### src/rtl/fpu_wb_arbiter.sv
// Writeback arbiter for one FPU lane: per-source skid registers and a round-robin
// grant that presents at most one register write per cycle.

module fpu_wb_skid (
  input  logic        i_clk,
  input  logic        i_rst,
  input  logic        i_flag,
  input  logic [4:0]  i_rt,
  input  logic [31:0] i_data,
  input  logic        i_gnt,
  output logic        o_v,
  output logic        o_cand,
  output logic        o_coll,
  output logic [4:0]  o_rt,
  output logic [31:0] o_data
);
  logic        r_v;
  logic [4:0]  r_rt;
  logic [31:0] r_data;

  // A grant drains the skid, or consumes the input directly when the skid is empty.
  always_ff @(posedge i_clk) begin
    if (i_rst) begin
      r_v    <= 1'b0;
      r_rt   <= '0;
      r_data <= '0;
    end else if (i_gnt) begin
      r_v <= 1'b0;
    end else if (i_flag && !r_v) begin
      r_v    <= 1'b1;
      r_rt   <= i_rt;
      r_data <= i_data;
    end
  end

  assign o_v    = r_v;
  assign o_cand = r_v | i_flag;
  assign o_coll = r_v & i_flag;
  assign o_rt   = r_v ? r_rt : i_rt;
  assign o_data = r_v ? r_data : i_data;
endmodule

module fpu_wb_arbiter #(
  parameter int N_SRC    = 4,
  parameter int STALL_TH = 2
) (
  input  logic                       i_clk,
  input  logic                       i_rst,
  input  logic                       i_interlock,
  input  logic [N_SRC-1:0]           i_in_flag,
  input  logic [5*N_SRC-1:0]         i_in_rt,
  input  logic [32*N_SRC-1:0]        i_in_data,
  output logic                       o_wb_flag,
  output logic [4:0]                 o_wb_rt,
  output logic [31:0]                o_wb_data,
  output logic [$clog2(N_SRC+1)-1:0] o_pending,
  output logic                       o_stall_req,
  output logic                       o_overflow
);
  localparam int PW = $clog2(N_SRC);
  localparam int CW = $clog2(N_SRC+1);
  localparam logic [PW:0] NS = (PW+1)'(N_SRC);

  logic [N_SRC-1:0]            w_v, w_cand, w_coll, w_gnt_oh;
  logic [N_SRC-1:0][4:0]       w_cand_rt;
  logic [N_SRC-1:0][31:0]      w_cand_data;
  logic [PW-1:0]               r_ptr, w_gnt, w_idx;
  logic                        w_any, w_fire;
  logic                        r_wb_flag, r_ovf;
  logic [4:0]                  r_wb_rt;
  logic [31:0]                 r_wb_data;
  logic [CW-1:0]               w_pend;

  function automatic logic [PW-1:0] f_wrap(input logic [PW:0] s);
    return (s >= NS) ? PW'(s - NS) : s[PW-1:0];
  endfunction

  for (genvar i = 0; i < N_SRC; i++) begin : g_src
    fpu_wb_skid u_skid (
      .i_clk  (i_clk),
      .i_rst  (i_rst),
      .i_flag (i_in_flag[i]),
      .i_rt   (i_in_rt[5*i +: 5]),
      .i_data (i_in_data[32*i +: 32]),
      .i_gnt  (w_gnt_oh[i]),
      .o_v    (w_v[i]),
      .o_cand (w_cand[i]),
      .o_coll (w_coll[i]),
      .o_rt   (w_cand_rt[i]),
      .o_data (w_cand_data[i])
    );
    assign w_gnt_oh[i] = w_fire && (w_gnt == PW'(i));
  end

  // Walk from the farthest offset back to ptr so the nearest candidate wins.
  always_comb begin
    w_any = 1'b0;
    w_gnt = '0;
    w_idx = '0;
    for (int k = N_SRC-1; k >= 0; k--) begin
      w_idx = f_wrap({1'b0, r_ptr} + (PW+1)'(k));
      if (w_cand[w_idx]) begin
        w_any = 1'b1;
        w_gnt = w_idx;
      end
    end
  end

  assign w_fire = w_any & ~i_interlock;

  always_ff @(posedge i_clk) begin
    if (i_rst) begin
      r_wb_flag <= 1'b0;
      r_wb_rt   <= '0;
      r_wb_data <= '0;
      r_ptr     <= '0;
      r_ovf     <= 1'b0;
    end else begin
      r_ovf <= r_ovf | (|w_coll);
      if (!i_interlock) begin
        r_wb_flag <= w_any;
        if (w_any) begin
          r_wb_rt   <= w_cand_rt[w_gnt];
          r_wb_data <= w_cand_data[w_gnt];
          r_ptr     <= f_wrap({1'b0, w_gnt} + (PW+1)'(1));
        end
      end
    end
  end

  always_comb begin
    w_pend = '0;
    for (int i = 0; i < N_SRC; i++) w_pend = w_pend + CW'(w_v[i]);
  end

  assign o_wb_flag   = r_wb_flag;
  assign o_wb_rt     = r_wb_rt;
  assign o_wb_data   = r_wb_data;
  assign o_pending   = w_pend;
  assign o_stall_req = (w_pend >= CW'(STALL_TH));
  assign o_overflow  = r_ovf;
endmodule

### config.mk
export PLATFORM = ihp-sg13g2
export DESIGN_NAME = fpu_wb_arbiter
export DESIGN_NICKNAME = d
export VERILOG_FILES = /design/src/rtl/fpu_wb_arbiter.sv
export SDC_FILE = /design/constraint.sdc
export NUM_CORES = 1
export LEC_CHECK = 0
export ABC_AREA = 1
export BUFFER_PORTS_ARGS = -buffer_cell sg13g2_buf_2
export CAP_MARGIN = 40
export CORE_ASPECT_RATIO = 2
export CORE_UTILIZATION = 59
export CTS_BUF_LIST = sg13g2_buf_4
export DETAILED_ROUTE_END_ITERATION = 6
export PLACE_DENSITY = 0.94
export SLEW_MARGIN = 20
export SYNTH_ARGS = -nofsm -noshare
export SYNTH_HDL_FRONTEND = slang
export SYNTH_SLANG_ARGS = --single-unit
### constraint.sdc
create_clock -name i_clk -period 1.8 [get_ports i_clk]
set_input_delay 0.36 -clock i_clk [delete_from_list [all_inputs] [get_ports i_clk]]
set_output_delay 0.36 -clock i_clk [all_outputs]
set_load 0.02 [all_outputs]
**Word-level counts from Yosys, hierarchy flattened**

Cells that the tools add are included.

- Word-level logic and storage cells: 114
- Bits in registers: 193
- Output and inout port bits: 43
- Bits of input ports: 155

- $add $sub $neg: 12
- Reductions and logical operators: 23
- Magnitude comparators: 11
- Muxes and demuxes: 33
- Equality and inequality tests: 3
- Bitwise logic cells: 15

Operators with widths:

| operator | count |
|---|---|
| 32-bit two-way mux | 5 |
| 32-bit binary-select mux with 2-bit select | 1 |
| 5-bit two-way mux | 5 |
| 2-bit two-way mux | 9 |
| 2-bit by 3-bit less-than comparator with 1-bit output (second input constant) | 5 |
| 3-bit >= comparator (second input constant) | 4 |
| 5-bit binary-select mux with 2-bit select | 1 |
| 2-bit AND reduction | 5 |
| 2-bit by 1-bit subtractor with 2-bit output (second input constant) | 5 |
| 1-bit binary-select mux with 2-bit select | 4 |
| 1-bit logical AND | 8 |
| 1-bit two-way mux | 8 |
| 2-bit OR reduction | 4 |
| 2-bit by 1-bit adder with 3-bit output (second input constant) | 2 |
| 2-bit by 2-bit adder with 3-bit output (second input constant) | 2 |
| 1-bit AND | 5 |
| 1-bit inverter | 5 |
| 1-bit OR | 5 |
| 2-bit == test (second input constant) | 2 |
| 1-bit logical NOT | 4 |
| 4-bit OR reduction | 1 |
| 2-bit by 1-bit adder with 3-bit output | 1 |
| 3-bit by 1-bit adder with 3-bit output | 1 |
| 2-bit by 3-bit >= comparator with 1-bit output (second input constant) | 1 |
| 4 further kinds | 4 |

**Longest topological paths before layout**

Gate-level depths: netlist of the first run.

- Depth in word-level cells: 13
- Gate-level depth with buffers: 17
- Mapped depth without buffers: 13

**By module**

Synthesis of the first run repeated with hierarchy kept, for this count alone.

- Cell total of the unflattened synthesis: 1811
- Area, all modules: 23511.0 um2

By module, submodules not included:

| module | seq. area each (um2) | instances | area an instance (um2) | cells each |
|---|---|---|---|---|
| fpu_wb_skid | 1861.6 | 4 | 4349.1 | 330 |
| fpu_wb_arbiter | 2008.5 | 1 | 6114.5 | 491 |

**Least setup slack after synthesis of the first run**

No wires, ideal clock.

- Path type: input-to-reg
- Start: input i_in_flag[0]
- End: register g_src[2].u_skid.r_data[23]
- Stages on the path: 15
- Arrival: 1382 ps
- Slack: 291 ps
- Buffers on the path: 4
- Library setup time: 127 ps
- Required time: 1673 ps
- Cells stage by stage: nor2_1 nor2_1 nor2_2 nand2_2 nand3_1 nand3_1 nand2_1 buf_4 nand3_1 buf_2 nand2_2 buf_8 buf_8 nand2_2 a21oi_2

- Word-level cells in the longest chain between the ends: 11
- Elaborated cells on any way between the ends: 22
- Classes of those cells: eq/ne (1); mux (16); bitwise (3); reduce/logical (2)

Ends and longest elaborated chain:

| item | RTL line | RTL |
|---|---|---|
| start: declaration | 50 | `input logic [N_SRC-1:0] i_in_flag,` |
| 1-bit OR (*) | 37 | `assign o_cand = r_v \| i_flag;` |
| 1-bit binary-select mux with 2-bit select | 102 | `if (w_cand[w_idx]) begin` |
| 1-bit two-way mux (implied by the code) | 102 |  |
| 2-bit two-way mux / 1-bit two-way mux (equally long branches) (4 in series) | 102 |  |
| 2-bit == test / 1-bit AND (equally long branches) | 92, 109 |  |
| 1-bit logical AND (*) | 92 | `assign w_gnt_oh[i] = w_fire && (w_gnt == PW'(i));` |
| 1-bit inverter (no source line) (*) | -- |  |
| 2-bit AND reduction (no source line) (*) | -- |  |
| end signal: assignment | 32 | `r_data <= i_data;` |
| end: declaration | 19 | `logic [31:0] r_data;` |

Mark *: on every way between the ends. The rest lies on a longest branch, timed or not. The select of a mux whose other input is x is not followed.
A chain may end at the register's enable or synchronous reset.

**Worst setup path in the final report of the first run**

- Start: register g_src[1].u_skid.r_v
- End: register r_wb_data[13], in the netlist o_wb_data[13]

- Word-level cells in the longest chain between the ends: 9
- Elaborated cells on any way between the ends: 21
- Classes of those cells: mux (19); bitwise (1); reduce/logical (1)

Ends and longest elaborated chain:

| item | RTL line | RTL |
|---|---|---|
| start: declaration | 17 | `logic r_v;` |
| start signal: assignment | 24 | `r_v <= 1'b0;` |
| start signal: assignment | 28 | `r_v <= 1'b0;` |
| start signal: assignment | 30 | `r_v <= 1'b1;` |
| 1-bit OR | 37 |  |
| 1-bit binary-select mux with 2-bit select | 102 |  |
| 1-bit two-way mux (implied by the code) | 102 |  |
| 2-bit two-way mux (4 in series) | 102 |  |
| 32-bit binary-select mux with 2-bit select | 124 | `r_wb_data <= w_cand_data[w_gnt];` |
| 32-bit two-way mux (implied by the code) | 124 |  |
| end signal: assignment | 124 |  |
| end: declaration | 71 | `logic [31:0] r_wb_data;` |

Several ways; a longest one is shown, not always the timed one. The select of a mux whose other input is x is not followed.

==> results of run 1 <==
cells in the mapped netlist, types with 3 or more instances:
cell	n	area [µm²]
a21oi_2	11	159.7
inv_1	97	528.0
nand2_1	190	1379
nor2_1	51	370.1
dfrbpq_1	193	9455
nand3_1	271	2459
nand2_2	26	283.0
buf_1	69	500.8
nor2b_1	66	598.8
buf_4	15	217.7
a21oi_1	264	2395
buf_2	15	136.1
nor3_1	3	27.22
mux2_1	103	1869
buf_8	30	707.6
nor2b_2	14	177.8
nor2_2	8	87.09
layout make-up:
| class | instances | area [µm²] | area share |
|---|---|---|---|
| repair buffers | 422 | 3885 | 0.1497 |
| flip-flops and latches | 193 | 9462 | 0.3646 |
| multi-input cells | 1015 | 9928 | 0.3826 |
| tie cells | 193 | 1401 | 0.05398 |
| clock inverters | 1 | 5.443 | 0.0002098 |
| clock buffers | 49 | 711.2 | 0.02741 |
| inverters | 100 | 557.0 | 0.02147 |
cells by family (layout without fill, tap and decap cells):
kind of cell | count (synthesis) | after routing | synth area share
flip-flops | 193 | 193 | 0.4381
AO/OA/AOI/OAI | 279 | 279 | 0.1205
XOR/XNOR | 3 | 3 | 0.002018
multiplexers | 103 | 103 | 0.08659
other | 1 | 193 | 0.0003363
buffers and inverters | 231 | 572 | 0.1024
AND/OR/NAND/NOR | 630 | 630 | 0.2501
through the flow:
step	TNS, ps	worst slack [ps]	cell area, µm²	utilization	hold slack, ps
2_1_floorplan	0	291.1	22980	-	276.9
3_3_place_gp	-770.6	-82.18	25140	0.6945	283.1
3_5_place_dp	-8442	-167.7	25140	0.6945	287.3
4_1_cts	0	5.629	25860	0.7145	103.2
5_1_grt	-7.688	-7.688	25950	0.7169	85.29
6_report	0	100.8	25950	0.7169	133.4
registers in the layout, indices dropped and copies added, names as in the netlist:
signal / cells
o_overflow: 1
r_ptr: 2
o_wb_data: 32
o_wb_rt: 5
g_src.u_skid.r_rt: 20
g_src.u_skid.r_data: 128
o_wb_flag: 1
g_src.u_skid.o_v: 4
final timing paths:
path / startpoint / endpoint
setup / recovery: g_src[1].u_skid.o_v / o_wb_data[13]
hold / removal: i_in_data[127] / g_src[3].u_skid.r_data[31]
setup reg to reg: g_src[1].u_skid.o_v / o_wb_data[13]
hold reg to reg: g_src[1].u_skid.r_data[7] / g_src[1].u_skid.r_data[7]
per-layer routing:
metal,up-vias,wire length (µm),track usage
Metal4,16,6157,0.02353
Metal3,722,21960,0.1956
Metal1,5869,-,-
Metal2,5597,27230,0.3711
Metal5,-,72,0
worst register-to-register path, stage by stage, from the launching register on:
cell and delay (ps):
dfrbpq_1 210, nor2_2 120, nor2_2 70, o21ai_1 90, inv_1 60, nor3_2 170, buf_1 190, buf_1 190
nor2_2 130, nand2_1 60, nand3_1 110, nor2b_1 120, nor2b_2 40
report_power, final:
part / switching, W / internal (W)
clock network: 0.00106 / 0.00100
registers: 0.000176 / 0.00636
logic: 0.00200 / 0.00134
total: 0.00324 / 0.00870
what timing repair did:
action | in CTS | in global routing
pin swaps | 0 | 2
setup endpoints to repair | 4 | 179
setup buffers | 0 | 3
gates resized for setup | 4 | 24
hold buffers | 0 | 0
==> metrics, run 1 <==
Finished Layout Cells=1973; CP Buf/Inv Count=3; DRT Wirelength=55420 µm; Yosys reg bits=between 150 and 200; CTS H-tree lvls=5; Num CTS Buffers=49; Congestion Overflow GR=0; Synth Flop Type=dfrbpq_1; final antenna-violating net count=0; DP Cell Count=approximately 1900; maximum clock insertion buffer count=3; failing checks=fanout limit; Max Clk Rate=0.5885 GHz; Syn. warnings=1; CTS tree=built; residual DRC count=0; critical path's most frequent cell=nor2_2; slowest CP cell=dfrbpq_1; HP Class=in -> reg; max-fanout violation count=1; Max Clock Skew=roughly 15 ps; # port buffers=roughly 200; peak supply drop=approximately 7800 µV; first-pass GRT wire length=~83000 µm; Slew @ Worst Pin=roughly 320 ps; clock root buffer=buf_4; core area=about 36000 µm²; n_diodes=0; leakage=795.5 nW; Via Count=~12000; # rows=between 70 and 80; Cell variety after synth=27; initial antenna violation count=0; die area=between 50000 and 60000 µm²; family with the most delay on the worst path=simple AND/OR/NAND/NOR gates; worst skew pair latency=410 ps; startpoint types=register; outcome=finished, violations left; post-synthesis cell area=21580 µm²; cells along the critical path=nor2_2, nor2_2, o21ai_1, inv_1, nor3_2, buf_1, buf_1, nor2_2, nand2_1, nand3_1, nor2b_1, nor2b_2; GR Util All Layers=0.1427; Final GP Congestion=0.5719; n_taps=0; share of cells above drive strength 1=0.1946; Worst setup EP type=register; endpoints failing setup=0; Starting Density=0.5962; Rel. slew slack=0.8710; Pwr Total=between 0.01 and 0.015 W; Final min period=1699 ps; fillcell total=around 1700; CP max stage delay=~210 ps; most frequent cells in the layout=nand3_1, a21oi_1, buf_2, tiehi, dfrbpq_1; clk slew on worst S/H paths=approximately 50 ps; Required @ worst endpoint=2090 ps; vias in the first global route=roughly 12000; Final Max Tran Viols=0; Seq/Total Area, Yosys=0.4381; Post-Syn Instances=about 1400; synthesis-to-layout area growth=20.24%; Ports=just under 200; Max Cap Viol=0; Crit path depth=12; pin count of the biggest net entering global routing=17; wire per inst=around 28 µm; kind of critical path=reg -> reg; Chip Height=around 310 µm; dpl hpwl=around 46000 µm; die width=170.2 µm; commonest non-fill, non-tap cell in the layout=nand3_1; Final Hold Fails=0; TritonRoute pass-1 iters=5; Final nets=roughly 2100; Register-to-Register Setup Slack=approximately 100 ps; crit path DAT=roughly 2000 ps; synthesized area per cell=roughly 15 µm²; Crit Path Max Fanout=7; hold path cells=3; Final Cycle Share=0.9440; DRT iter0 DRCs=roughly 1300; worst reg2reg path depth=12; Power Density=roughly 460 nW/µm²; Sink Count=~190; via/cell ratio=6.186
Note: power is estimated with default switching activity, not from simulation.
==> run 2, diff against run 1 <==
- CORE_UTILIZATION: 59 -> 53
- PLACE_DENSITY: 0.94 -> 0.89
- clock period: 1.8 -> 1.4 ns (I/O delays scaled with it)
==> metrics, run 2 (synthesis gave the netlist of run 1 again) <==
outcome=finished, violations left; failing checks=fanout limit, setup timing; Final Cycle Share=1.259; die width=between 150 and 200 µm; Max Cap Viol=0; Sink Count=between 150 and 200; commonest non-fill, non-tap cell in the layout=nand3_1; n_taps=0; # port buffers=around 200; Congestion Overflow GR=0; slowest CP cell=dfrbpq_2; synthesis-to-layout area growth=32.61%; Final min period=about 1800 ps; clk slew on worst S/H paths=60 ps; worst slack, placed=-437.5 ps; via/cell ratio=6.472; peak supply drop=roughly 10000 µV; leakage=slightly below 1000 nW; max FFs per register=128; # rows=75; cell area after placement=between 20000 and 30000 µm²; core area=40280 µm²; Max Clk Rate=roughly 0.57 GHz; Slew @ Worst Pin=262.2 ps; final antenna-violating net count=0; Most flops, register=g_src.u_skid.r_data; Required @ worst endpoint=roughly 1700 ps; DRT iter0 DRCs=~1600; Crit Path Max Fanout=7; Via Count=between 10000 and 15000; worst skew pair latency=430 ps; Power Density=between 500 and 600 nW/µm²; share of cells above drive strength 1=0.2780; Final nets=roughly 2200; max-fanout violation count=1; first-pass GRT wire length=around 88000 µm; CTS H-tree lvls=5; setup slack after layout=-362.7 ps; Ports=between 150 and 200; Final Max Tran Viols=0; CP max stage delay=about 210 ps; die area=approximately 57000 µm²; unrepaired setup endpoints after global routing=yes; fillcell total=1705; wire per inst=around 31 µm; Worst setup EP type=register; dpl hpwl=48010 µm; initial antenna violation count=0; Final Hold Fails=0; cells along the critical path=nor2_2, nor2_2, nor2_2, nand2_2, nand2_2, nand2_2, nand3_1, nand2_2, buf_8, buf_8, nor2_2, buf_8, buf_1, a21oi_1, nor2b_1, nor2b_1; pin count of the biggest net entering global routing=17; Final GP Congestion=around 0.54; post-layout util=0.7105; Chip Height=about 320 µm; startpoint types=register; vias in the first global route=approximately 12000; wire length on Metal2=31570 µm; n_diodes=0; clock root buffer=buf_4; crit path DAT=2050 ps; design area=about 29000 µm²; DRT Wirelength=around 65000 µm; TritonRoute pass-1 iters=5; maximum clock insertion buffer count=3; GR Util All Layers=0.1390; final hold slack=between 30 and 40 ps; Rel. slew slack=0.8954; most frequent cells in the layout=nand3_1, buf_2, a21oi_1, tiehi, dfrbpq_1; Metal4 wire len=just under 9000 µm; Num CTS Buffers=~50; endpoints failing setup=slightly below 200; kind of critical path=reg -> reg; Max Clock Skew=20.47 ps; HP Class=in -> reg; Starting Density=0.5358; Metal3 wire length=24430 µm; CTS tree=built; residual DRC count=0
## run 2: timing repair
action	4_1_cts	5_1_grt
resized for setup	122	114
gates cloned	0	0
setup buffers	20	25
hold buffers	0	14
pin swaps	35	34
setup endpoints to repair	194	195
endpoints found under the hold margin	0	14
## run 2: critical path: cells and delay by family (launching register included)
family                 cells  cell delay [ps]
buffers and inverters      4              370
DFF                        1              210
AOI/OAI and AO/OA          1              100
and+or+nand+nor           11              930
## run 2: where the power goes
part / switching [W] / internal (W) / total [W]
Combinational: 0.00307 / 0.00280 / 0.00588
Sequential: 0.000232 / 0.00818 / 0.00841
Clock: 0.00143 / 0.00129 / 0.00272
## run 2: layout make-up
cell class | instances | area (µm²) | share of cell area
Multi-Input combinational cell | 1015 | 10360 | 0.3621
Sequential cell | 193 | 9464 | 0.3307
Timing Repair Buffer | 514 | 6107 | 0.2134
Tie cell | 193 | 1401 | 0.04894
Clock buffer | 49 | 711.2 | 0.02485
Inverter | 100 | 569.7 | 0.01991
Clock inverter | 1 | 5.443 | 0.0001902
## run 2: through the flow
| step | power (W) | TNS, ps | std cells |
|---|---|---|---|
| 6_report | 0.01700 | -47260 | 2065 |
| 3_5_place_dp | 0.01298 | -63410 | 1958 |
| 5_1_grt | 0.01756 | -65150 | 2065 |
| 4_1_cts | 0.01607 | -24640 | 2028 |
| 2_1_floorplan | 0.01131 | 0 | 1632 |
| 3_3_place_gp | 0.01284 | -44410 | 1958 |
## run 2: worst paths after layout
path	endpoint	depth (start not counted)	slack [ps]	start
worst max-delay path	o_wb_data[19]	16	-360	g_src[1].u_skid.o_v
worst min-delay path	g_src[1].u_skid.r_data[30]	3	40	i_in_data[62]
worst max register to register	o_wb_data[19]	16	-360	g_src[1].u_skid.o_v
worst min register to register	o_wb_flag	2	310	o_wb_flag
## run 2: layer usage
layer,vias to the layer above,part of all wire,track usage
Metal5,-,0.00091,0
Metal3,1068,0.38,0.1853
Metal2,6232,0.49,0.3691
Metal4,14,0.14,0.02172
Metal1,6050,-,-
==> run 3, diff against run 2 <==
- CELL_PAD_IN_SITES_DETAIL_PLACEMENT: default -> 0
- CELL_PAD_IN_SITES_GLOBAL_PLACEMENT: default -> 1
- CORE_UTILIZATION: 53 -> 42
- GPL_ROUTABILITY_DRIVEN: default -> 0
- PLACE_DENSITY: 0.89 -> 0.9
==> metrics, run 3 (synthesis gave the netlist of run 1 again) <==
die width=~200 µm; most frequent cells in the layout=nand3_1, buf_2, tiehi, dfrbpq_1, a21oi_1; max FFs per register=between 100 and 150; cell area after placement=between 20000 and 30000 µm²; pin count of the biggest net entering global routing=17; # port buffers=between 150 and 200; Chip Height=approximately 360 µm; fillcell total=2639; DRT Wirelength=between 60000 and 70000 µm; sw frac=0.2713; leakage=roughly 1500 nW; Final nets=2291; Max Clk Rate=between 0.5 and 0.6 GHz; startpoint types=register; Crit Path Max Fanout=8; Most flops, register=g_src.u_skid.r_data; n_taps=0; Final Hold Fails=0; GR Util All Layers=0.1118; outcome=finished, violations left; CTS H-tree lvls=5; via/cell ratio=approximately 5.9; kind of critical path=reg -> reg; HP Class=in -> reg; final antenna-violating net count=0; clock root buffer=buf_4; CTS tree=built; failing checks=fanout limit, setup timing; Critical R2R Launch=r_ptr[0]; initial antenna violation count=0; multi-input logic area=10980 µm²; endpoints failing setup=roughly 190; n_diodes=0; Max Clock Skew=13.72 ps; Final Max Tran Viols=0; post-layout util=0.6136; crit path DAT=around 2000 ps; core area=between 50000 and 60000 µm²; design area=slightly above 30000 µm²; Power Density=approximately 560 nW/µm²; Clk network pwr share=0.152; vias in the first global route=about 12000; Reg-to-Reg End=g_src[3].u_skid.r_rt[2]; critical path's most frequent cell=nand2_2; dpl hpwl=between 40000 and 50000 µm; Worst setup EP type=register; max-fanout violation count=1; DRT iter0 DRCs=~920; sequential cell area=9458 µm²; die area=69440 µm²; Slew @ Worst Pin=about 280 ps; hold path cells=3; Switch Pwr=0.004768 W; Via Count=12520; commonest non-fill, non-tap cell in the layout=nand3_1; Sequential Power Share=0.479; Power Internal=~0.013 W; Num CTS Buffers=around 50; first-pass GRT wire length=approximately 87000 µm; synthesis-to-layout area growth=44.30%; Congestion Overflow GR=0; CP max stage delay=around 190 ps; share of cells above drive strength 1=0.3461; cells along the critical path=buf_8, inv_4, nand2_2, nand3_1, buf_4, nand2_1, nand2_2, nand3_1, nand2_2, buf_2, nand3_1, buf_4, nand2_2, buf_16, buf_16, nand2_2, a21oi_2; Hold Path Sink=g_src[1].u_skid.r_data[26]; Required @ worst endpoint=roughly 1700 ps; worst skew pair latency=420 ps; Starting Density=0.4252; Sink Count=about 190; Final Cycle Share=1.195; Register-to-Register Setup Slack=-270 ps; maximum clock insertion buffer count=3; clk slew on worst S/H paths=~50 ps; wire per inst=~29 µm; residual DRC count=0; worst reg2reg path depth=17; Ports=between 150 and 200; Final min period=between 1500 and 2000 ps; peak supply drop=8663 µV; TritonRoute pass-1 iters=5; Rel. slew slack=0.8874; Max Cap Viol=0; setup slack after layout=-273.6 ps; hold wc startpoint=i_in_data[58]; # rows=84; unrepaired setup endpoints after global routing=yes; slowest CP cell=dfrbpq_1; Comb power frac=0.369
[run 3: metrics by stage]
stage | hold WS [ps] | setup WS (ps) | TNS [ps] | instances | total power [W]
3_5_place_dp | 289.0 | -550.2 | -64990 | 1970 | 0.01308
6_report | 55.63 | -273.6 | -39680 | 2135 | 0.01757
4_1_cts | 6.533 | -220.2 | -27920 | 2029 | 0.01619
2_1_floorplan | 276.9 | 0.05496 | 0 | 1632 | 0.01131
3_3_place_gp | 282.5 | -415.0 | -56450 | 1968 | 0.01299
5_1_grt | -3.656 | -383.7 | -56350 | 2135 | 0.01826
[run 3: per-layer routing]
layer / global-route usage / wire, µm
Metal2: 0.2940 / 32770
Metal5: 0 / 95
Metal3: 0.1589 / 24500
Metal4: 0.01027 / 4146
[run 3: area by class of cell]
cell class / instances / area share
repair buffers: 584 / 0.2572
clock buffers: 49 / 0.02284
clock inverters: 1 / 0.0001748
tie cells: 193 / 0.04498
multi-input cells: 1015 / 0.3527
flip-flops and latches: 193 / 0.3037
inverters: 100 / 0.01847
[run 3: power by group through the flow]
stage	registers, W	clock network (W)	logic [W]
after floorplan	0.00850	0	0.00281
after global routing	0.00844	0.00291	0.00691
final	0.00841	0.00267	0.00649
after global placement	0.00846	0	0.00453
after CTS	0.00838	0.00269	0.00512
after detailed placement	0.00848	0	0.00460
[run 3: how the worst max path moves through the flow]
stage	start	slack (ps)	depth (start not counted)	end
3_3_place_gp	i_in_flag[0]	-410	13	o_wb_data[9]
3_5_place_dp	i_in_flag[1]	-550	16	g_src[1].u_skid.r_data[25]
6_report	r_ptr[0]	-270	17	g_src[3].u_skid.r_rt[2]
5_1_grt	g_src[0].u_skid.o_v	-380	9	o_pending[1]
2_1_floorplan	i_in_flag[1]	0.05	15	g_src[2].u_skid.r_data[23]
4_1_cts	r_ptr[0]	-220	17	g_src[3].u_skid.r_data[24]
[run 3: timing repair]
item	in CTS	in global routing
gates resized for setup	107	340
pin swaps	50	71
hold buffers	0	84
setup buffers	10	27
setup endpoints to repair	195	196
endpoints found under the hold margin	0	84
cloned	0	0
[run 3: critical path, delay by kind of cell (launching register included)]
family,cells,cell delay [ps]
flops,1,190
buf+inv,7,640
compound gates,1,80
simple gates,9,610
